==> src/rtl/barcode_reader_if.sv <==
// Scanner-to-reader bundle for the parking-ticket barcode path.
// The scanner side drives the serial bits; the reader side returns the decoded ticket status.
interface barcode_reader_if;
  logic       ScanStart;
  logic       ScanValid;
  logic       ScanBit;
  logic [5:0] Code;
  logic       ClientA;
  logic       ClientB;
  logic [6:0] MinutesLeft;
  logic       Active;
  logic       Expired;
  logic       CodeError;
  logic       Busy;

  modport master (
    output ScanStart, ScanValid, ScanBit,
    input  Code, ClientA, ClientB, MinutesLeft, Active, Expired, CodeError, Busy
  );

  modport slave (
    input  ScanStart, ScanValid, ScanBit,
    output Code, ClientA, ClientB, MinutesLeft, Active, Expired, CodeError, Busy
  );
endinterface

==> src/rtl/barcode_reader.sv <==
// Rebuilds the 6-bit ticket code from the scanner, validates it and runs the per-minute countdown.
// Define BARCODE_READER_PARITY_EN to reject frames whose even-parity bit [1] does not match.
module barcode_reader #(
  parameter int TICKS_PER_MIN = 60,
  parameter int BIT_TIMEOUT   = 255
) (
  input logic            Clk,
  input logic            Reset,
  barcode_reader_if.slave bus
);

  localparam int TKW = (TICKS_PER_MIN > 2) ? $clog2(TICKS_PER_MIN) : 1;
  localparam int TW  = (BIT_TIMEOUT > 1) ? $clog2(BIT_TIMEOUT + 1) : 1;
  localparam logic [TKW-1:0] TICK_LAST = TKW'(TICKS_PER_MIN - 1);
  localparam logic [TW-1:0]  TO_LAST   = TW'(BIT_TIMEOUT - 1);

  typedef enum logic [2:0] {IDLE, SHIFT, CHECK, RUN, EXPIRED} state_t;

  state_t         state;
  logic [5:0]     shift_reg;
  logic [2:0]     bit_cnt;
  logic [TW-1:0]  timeout_cnt;
  logic [TKW-1:0] tick_cnt;
  logic [5:0]     code_q;
  logic           client_a;
  logic           client_b;
  logic [6:0]     minutes_left;
  logic           active;
  logic           expired;
  logic           code_error;
  logic           busy;

  logic           parity_ok;
  logic           word_valid;
  logic [6:0]     word_minutes;

`ifdef BARCODE_READER_PARITY_EN
  assign parity_ok = ~^shift_reg[5:1];
`else
  assign parity_ok = 1'b1;
`endif

  // Field decode of the assembled word, consumed only in CHECK
  always_comb begin
    word_minutes = 7'd0;
    case (shift_reg[3:2])
      2'b01:   word_minutes = 7'd30;
      2'b10:   word_minutes = 7'd60;
      2'b11:   word_minutes = 7'd120;
      default: word_minutes = 7'd0;
    endcase
    word_valid = (shift_reg[5:4] == 2'b01 || shift_reg[5:4] == 2'b10)
                 && (shift_reg[3:2] != 2'b00) && shift_reg[0] && parity_ok;
  end

  always_ff @(posedge Clk) begin
    if (Reset) begin
      state        <= IDLE;
      shift_reg    <= 6'd0;
      bit_cnt      <= 3'd0;
      timeout_cnt  <= '0;
      tick_cnt     <= '0;
      code_q       <= 6'd0;
      client_a     <= 1'b0;
      client_b     <= 1'b0;
      minutes_left <= 7'd0;
      active       <= 1'b0;
      expired      <= 1'b0;
      code_error   <= 1'b0;
      busy         <= 1'b0;
    end else begin
      code_error <= 1'b0;
      // A start strobe aborts whatever was running, including a live countdown
      if (bus.ScanStart) begin
        state        <= SHIFT;
        busy         <= 1'b1;
        active       <= 1'b0;
        expired      <= 1'b0;
        client_a     <= 1'b0;
        client_b     <= 1'b0;
        minutes_left <= 7'd0;
        timeout_cnt  <= '0;
        if (bus.ScanValid) begin
          shift_reg <= {5'd0, bus.ScanBit};
          bit_cnt   <= 3'd1;
        end else begin
          bit_cnt   <= 3'd0;
        end
      end else begin
        case (state)
          SHIFT: begin
            if (bus.ScanValid) begin
              shift_reg   <= {shift_reg[4:0], bus.ScanBit};
              timeout_cnt <= '0;
              if (bit_cnt == 3'd5) begin
                bit_cnt <= 3'd0;
                state   <= CHECK;
              end else begin
                bit_cnt <= bit_cnt + 3'd1;
              end
            end else if (timeout_cnt == TO_LAST) begin
              code_error <= 1'b1;
              busy       <= 1'b0;
              state      <= IDLE;
            end else begin
              timeout_cnt <= timeout_cnt + 1'b1;
            end
          end
          CHECK: begin
            code_q <= shift_reg;
            busy   <= 1'b0;
            if (word_valid) begin
              client_a     <= (shift_reg[5:4] == 2'b01);
              client_b     <= (shift_reg[5:4] == 2'b10);
              minutes_left <= word_minutes;
              tick_cnt     <= '0;
              active       <= 1'b1;
              state        <= RUN;
            end else begin
              code_error <= 1'b1;
              state      <= IDLE;
            end
          end
          RUN: begin
            if (tick_cnt == TICK_LAST) begin
              tick_cnt <= '0;
              if (minutes_left == 7'd1) begin
                minutes_left <= 7'd0;
                active       <= 1'b0;
                expired      <= 1'b1;
                state        <= EXPIRED;
              end else begin
                minutes_left <= minutes_left - 7'd1;
              end
            end else begin
              tick_cnt <= tick_cnt + 1'b1;
            end
          end
          default: ;
        endcase
      end
    end
  end

  assign bus.Code        = code_q;
  assign bus.ClientA     = client_a;
  assign bus.ClientB     = client_b;
  assign bus.MinutesLeft = minutes_left;
  assign bus.Active      = active;
  assign bus.Expired     = expired;
  assign bus.CodeError   = code_error;
  assign bus.Busy        = busy;

endmodule

==> src/flat_wrapper.sv <==
// flat-port wrapper written by rule: the top's interface ports become plain ports
module barcode_reader_flat 
#(
  parameter int TICKS_PER_MIN = 60,
  parameter int BIT_TIMEOUT   = 255
)
  (Clk, Reset, bus_ScanStart, bus_ScanValid, bus_ScanBit, bus_Code, bus_ClientA, bus_ClientB, bus_MinutesLeft, bus_Active, bus_Expired, bus_CodeError, bus_Busy);
  barcode_reader_if bus_i ();
  input logic Clk;
  input logic Reset;
  input wire logic [$bits(bus_i.ScanStart)-1:0] bus_ScanStart;
  input wire logic [$bits(bus_i.ScanValid)-1:0] bus_ScanValid;
  input wire logic [$bits(bus_i.ScanBit)-1:0] bus_ScanBit;
  output wire logic [$bits(bus_i.Code)-1:0] bus_Code;
  output wire logic [$bits(bus_i.ClientA)-1:0] bus_ClientA;
  output wire logic [$bits(bus_i.ClientB)-1:0] bus_ClientB;
  output wire logic [$bits(bus_i.MinutesLeft)-1:0] bus_MinutesLeft;
  output wire logic [$bits(bus_i.Active)-1:0] bus_Active;
  output wire logic [$bits(bus_i.Expired)-1:0] bus_Expired;
  output wire logic [$bits(bus_i.CodeError)-1:0] bus_CodeError;
  output wire logic [$bits(bus_i.Busy)-1:0] bus_Busy;
  assign bus_i.ScanStart = bus_ScanStart;
  assign bus_i.ScanValid = bus_ScanValid;
  assign bus_i.ScanBit = bus_ScanBit;
  assign bus_Code = bus_i.Code;
  assign bus_ClientA = bus_i.ClientA;
  assign bus_ClientB = bus_i.ClientB;
  assign bus_MinutesLeft = bus_i.MinutesLeft;
  assign bus_Active = bus_i.Active;
  assign bus_Expired = bus_i.Expired;
  assign bus_CodeError = bus_i.CodeError;
  assign bus_Busy = bus_i.Busy;
  barcode_reader #(.TICKS_PER_MIN(TICKS_PER_MIN), .BIT_TIMEOUT(BIT_TIMEOUT)) u_core (.Clk(Clk), .Reset(Reset), .bus(bus_i));
endmodule
==> config.mk <==
export PLATFORM = asap7
export DESIGN_NAME = barcode_reader_flat
export DESIGN_NICKNAME = d
export VERILOG_FILES = /design/src/rtl/barcode_reader_if.sv /design/src/rtl/barcode_reader.sv /design/src/flat_wrapper.sv
export SDC_FILE = /design/constraint.sdc
export NUM_CORES = 1
export LEC_CHECK = 0
export BUFFER_PORTS_ARGS = -buffer_cell BUFx4_ASAP7_75t_R
export CORE_MARGIN = 1.2
export CORE_UTILIZATION = 59
export CORNER = TC
export CTS_CLUSTER_SIZE = 14
export DETAILED_ROUTE_END_ITERATION = 8
export MAX_ROUTING_LAYER = M5
export PLACE_DENSITY = 0.91
export SYNTH_ARGS = -nofsm -noshare
export SYNTH_HDL_FRONTEND = slang
export SYNTH_SLANG_ARGS = --single-unit
==> constraint.sdc <==
# times in ps, capacitances in fF
create_clock -name Clk -period 360 [get_ports Clk]
set_input_delay 72 -clock Clk [delete_from_list [all_inputs] [get_ports Clk]]
set_output_delay 72 -clock Clk [all_outputs]
set_load 2 [all_outputs]
==> results.md <==
Timing:
- Setup repair after global routing left no endpoint under its margin.
- The setup clock skew after layout is 6.052 ps.
- The hold violation total from the final report is 0.
- The final total negative setup slack is 0 ps.
- The worst-case headroom to the max-slew limit is 58.33%.
- At the pin with the least slew margin, the transition time is 133.4 ps.
- The final critical-path share of the clock period is 80.28%.
- The final number of setup-violating endpoints is 0.
- The maximum frequency from static timing analysis is 3460 MHz.
- The routed design could run at a clock period as short as 289.0 ps.
- The number of pins with negative max-slew slack in the final report is 0.

Power:
- Registers are responsible for 59.7% of the overall power.
- The cell area power density is 6609 nW/um^2.
- Of the total power, combinational logic draws 12.9%.
- In this run switching power makes up 26.98% of total power.
- The cell internal power dissipation is 0.0001870 W.
- The net switching power figure is 0.00006911 W.
- The clock share of power is 27.4%.
- The leakage power summed over all cells is 37.65 nW.
- The maximum vdd ir drop is 1.633 mV.

Critical path:
- The worst setup path is launched from a flop.
- For the worst setup path, the data required time is 405 ps.
- The data arrival time of the critical path is 334 ps.
- The launching point of the worst reg2reg path is u_core.state[2].
- The critical-path maximum fanout is 9.
- STA classifies the critical path endpoint as a flop.
- The most critical setup path has its startpoint at u_core.state[2].
- The kind of critical path is reg2reg.

Detailed routing:
- The average wire per standard cell is 1.781 um.
- The first routing iteration left 65 violations.
- The detail route stage leaves a number of antenna-violating nets equal to 0.
- Across all layers, the routed design uses 2552 vias.
- The final layout contains routed wiring with a total length of 641 um.
- After detailed routing, the number of vias per cell comes to 7.089.
- The detailed-router iteration count before antenna repair is 4.
- After detailed routing, the number of remaining DRC violations is 0.

GRT:
- The first global-routing pass estimated 1.073 mm of wire.
- Entering global routing, the biggest net connects 21 pins.
- The M2 routing resource usage after global routing is 18.06%.
- The M4 usage is 2.056%.
- The via count of the first global-routing pass came to 2400.
- Summed over all layers, the global routing overflow is 0.
- Global routing used 10.54% of the available tracks across all layers.
- The layer with the highest usage after global routing is M2.
- The M3 layer usage reported by global route is 16.48%.

Floorplanning:
- During I/O placement, the number of pins put on the boundary was 24.
- The horizontal die dimension is 10.12 um.
- The vertical die dimension is 10.12 um.
- For this configuration, the core starts out at a cell density of 60.64%.
- The area inside the core boundary is 57.97 sq um.
- The initialized floorplan defines 28 standard-cell rows.
- The total die area is 102.4 sq um.

Synthesis:
- After synthesis the cells add up to 35.15 sq um.
- The warning count from the yosys run is 1.
- The synthesized netlist contains 34 unique library cells.
- Averaged over all synthesized cells, the footprint is 0.1229 sq um.
- Of the synthesized area, sequential elements account for 37.33%.
- In this run, synthesis produced a sequential element count of 45.
- The number of nets in the synthesized netlist is 291.
- After technology mapping, the gate count stands at 286.

Clocking:
- Once the clock tree was built, the setup fixing pass inserted 0 buffers.
- The latest clock arrival within the worst-skew pair is 56 ps.
- Clock-pin slew was measured on the worst setup and hold paths at 40 ps.
- The number of buffers on the longest clock path is 2.
- The number of buffers created by CTS is 5.
- The root buffer cell chosen for the clock tree is BUFx2_ASAP7_75t_R.
- The H-tree generated during clock tree synthesis spans 2 levels.
- Counting every sink on the clock net gives 45.
- The total of cells resized after clock tree synthesis is 0.
- Hold repair after CTS inserted 0 buffers.
- The CTS tree is done.

Final layout:
- The library cells used most frequently in the layout, excluding fill and tap cells, are 45 x DFFHQNx1_ASAP7_75t_R, 41 x INVx1_ASAP7_75t_R, 23 x BUFx4_ASAP7_75t_R, 19 x AO21x1_ASAP7_75t_R.
- At the end of the flow the core is filled with cells to 66.85%.
- The most common library cell in the layout ignoring fill and taps is DFFHQNx1_ASAP7_75t_R.
- The register with the most flip-flops in the layout has 8 of them.
- Ranked by flip-flop count, first place goes to u_core.timeout_cnt.
- The share of final-layout standard cells stronger than drive strength 1 is 33.55%.
- The synthesis-to-layout area growth is 10.25%.
- The number of fill cells in the layout is 304.
- The repair_antennas step left the layout with diodes totalling 0.
- The number of nets at the end of the flow is 308.

Placed design:
- Input and output buffers added on the ports amount to 23.
- At the end of routability-driven placement, the weighted congestion stood at 0.6325.
- The total half-perimeter wirelength after legalization and detailed placement is 478.5 um.

Min path:
- The type of the tightest min-delay check is in2reg.
- In this run the most critical hold path is launched from Reset.

Flow run:
- Max-cap violations in this run came to 0.

Status:
- The run finished with clean final reports.
==> logic make-up (layout without fill, tap and decap cells) <==
kind of cell,count (synthesis),after routing,share of synthesized area (%)
buffers and inverters,57,75,8.586
flip-flops,45,45,37.33
AO/OA/AOI/OAI,78,78,24.39
XOR/XNOR,5,5,2.281
AND/OR/NAND/NOR,101,101,27.42
==> Yosys cell counts <==
cell type / instances / area share (%)
AO31x2_ASAP7_75t_R: 1 / 0.66
OAI21x1_ASAP7_75t_R: 5 / 1.7
OR4x2_ASAP7_75t_R: 1 / 0.33
DFFHQNx1_ASAP7_75t_R: 45 / 37
OR3x1_ASAP7_75t_R: 12 / 3.0
AND2x2_ASAP7_75t_R: 17 / 4.2
AND5x1_ASAP7_75t_R: 1 / 0.33
AO22x1_ASAP7_75t_R: 1 / 0.37
OAI22x1_ASAP7_75t_R: 1 / 0.41
AOI22x1_ASAP7_75t_R: 1 / 0.41
AO32x1_ASAP7_75t_R: 8 / 2.7
NAND2x2_ASAP7_75t_R: 1 / 0.41
OR5x1_ASAP7_75t_R: 6 / 2.0
BUFx2_ASAP7_75t_R: 9 / 1.9
OA21x2_ASAP7_75t_R: 17 / 4.9
NAND2x1_ASAP7_75t_R: 12 / 3.0
NOR3x1_ASAP7_75t_R: 1 / 0.46
AO21x1_ASAP7_75t_R: 19 / 4.7
INVx2_ASAP7_75t_R: 1 / 0.17
NOR2x1_ASAP7_75t_R: 8 / 2.0
XNOR2x2_ASAP7_75t_R: 3 / 1.4
INVx3_ASAP7_75t_R: 1 / 0.21
AND3x2_ASAP7_75t_R: 2 / 0.58
OA211x2_ASAP7_75t_R: 15 / 5.0
OR4x1_ASAP7_75t_R: 9 / 2.6
NAND3x1_ASAP7_75t_R: 2 / 0.91
AOI221x1_ASAP7_75t_R: 1 / 0.58
AND4x1_ASAP7_75t_R: 9 / 2.6
AOI21x1_ASAP7_75t_R: 9 / 3.0
AND3x1_ASAP7_75t_R: 11 / 2.7
OR2x2_ASAP7_75t_R: 9 / 2.2
BUFx3_ASAP7_75t_R: 5 / 1.2
XOR2x2_ASAP7_75t_R: 2 / 0.91
INVx1_ASAP7_75t_R: 41 / 5.1
==> per-stage QoR <==
stage	power, W	setup slack [ps]	cells	area [sq um]	hold WS [ps]
floorplan	0.0001883	90.10	286	35.15	52.00
global placement	0.0001922	58.23	352	38.13	54.27
detailed placement	0.0001927	56.03	352	38.13	54.05
CTS	0.0002567	73.59	360	38.75	32.71
global route	0.0002625	63.35	360	38.75	29.94
finish	0.0002561	70.99	360	38.75	33.68
==> power by group through the flow <==
| stage | sequential [W] | clock [W] | combinational (W) |
|---|---|---|---|
| 3_3_place_gp | 0.000160 | 0 | 0.0000326 |
| 5_1_grt | 0.000153 | 0.0000748 | 0.0000347 |
| 6_report | 0.000153 | 0.0000702 | 0.0000330 |
| 2_1_floorplan | 0.000158 | 0 | 0.0000300 |
| 4_1_cts | 0.000153 | 0.0000709 | 0.0000330 |
| 3_5_place_dp | 0.000160 | 0 | 0.0000329 |
==> path summary, 6_finish.rpt <==
| check | to | slack, ps | cells after the start |
|---|---|---|---|
| worst min register to register | u_core.bus.Expired | 53 | 1 |
| worst max register to register | u_core.tick_cnt[3] | 71 | 5 |
| worst max-delay path | u_core.tick_cnt[3] | 71 | 5 |
| worst min-delay path | u_core.shift_reg[5] | 34 | 2 |
==> worst max-delay path: stages (launching register included) <==
cell	delay, ps
DFFHQNx1_ASAP7_75t_R	87
INVx2_ASAP7_75t_R	32
OR3x1_ASAP7_75t_R	41
OR5x1_ASAP7_75t_R	59
XOR2x2_ASAP7_75t_R	39
AND2x2_ASAP7_75t_R	19
==> layer usage <==
| layer | wire length, um | part of all wire, % |
|---|---|---|
| M2 | 246 | 38 |
| M3 | 320 | 50 |
| M4 | 54 | 8.4 |
| M5 | 19 | 3.0 |
| M6 | 0 | 0 |
| M7 | 0 | 0 |
==> area by class of cell <==
cell class	count	area, sq um	share of cell area, %
Timing Repair Buffer	24	2.435	6.283
Sequential cell	45	13.12	33.86
Tap cell	56	1.633	4.214
Clock buffer	7	0.5540	1.430
Multi-Input combinational cell	184	19.01	49.06
Clock inverter	1	0.07290	0.1881
Inverter	43	1.925	4.966
Note: power is estimated with default switching activity, not from simulation.
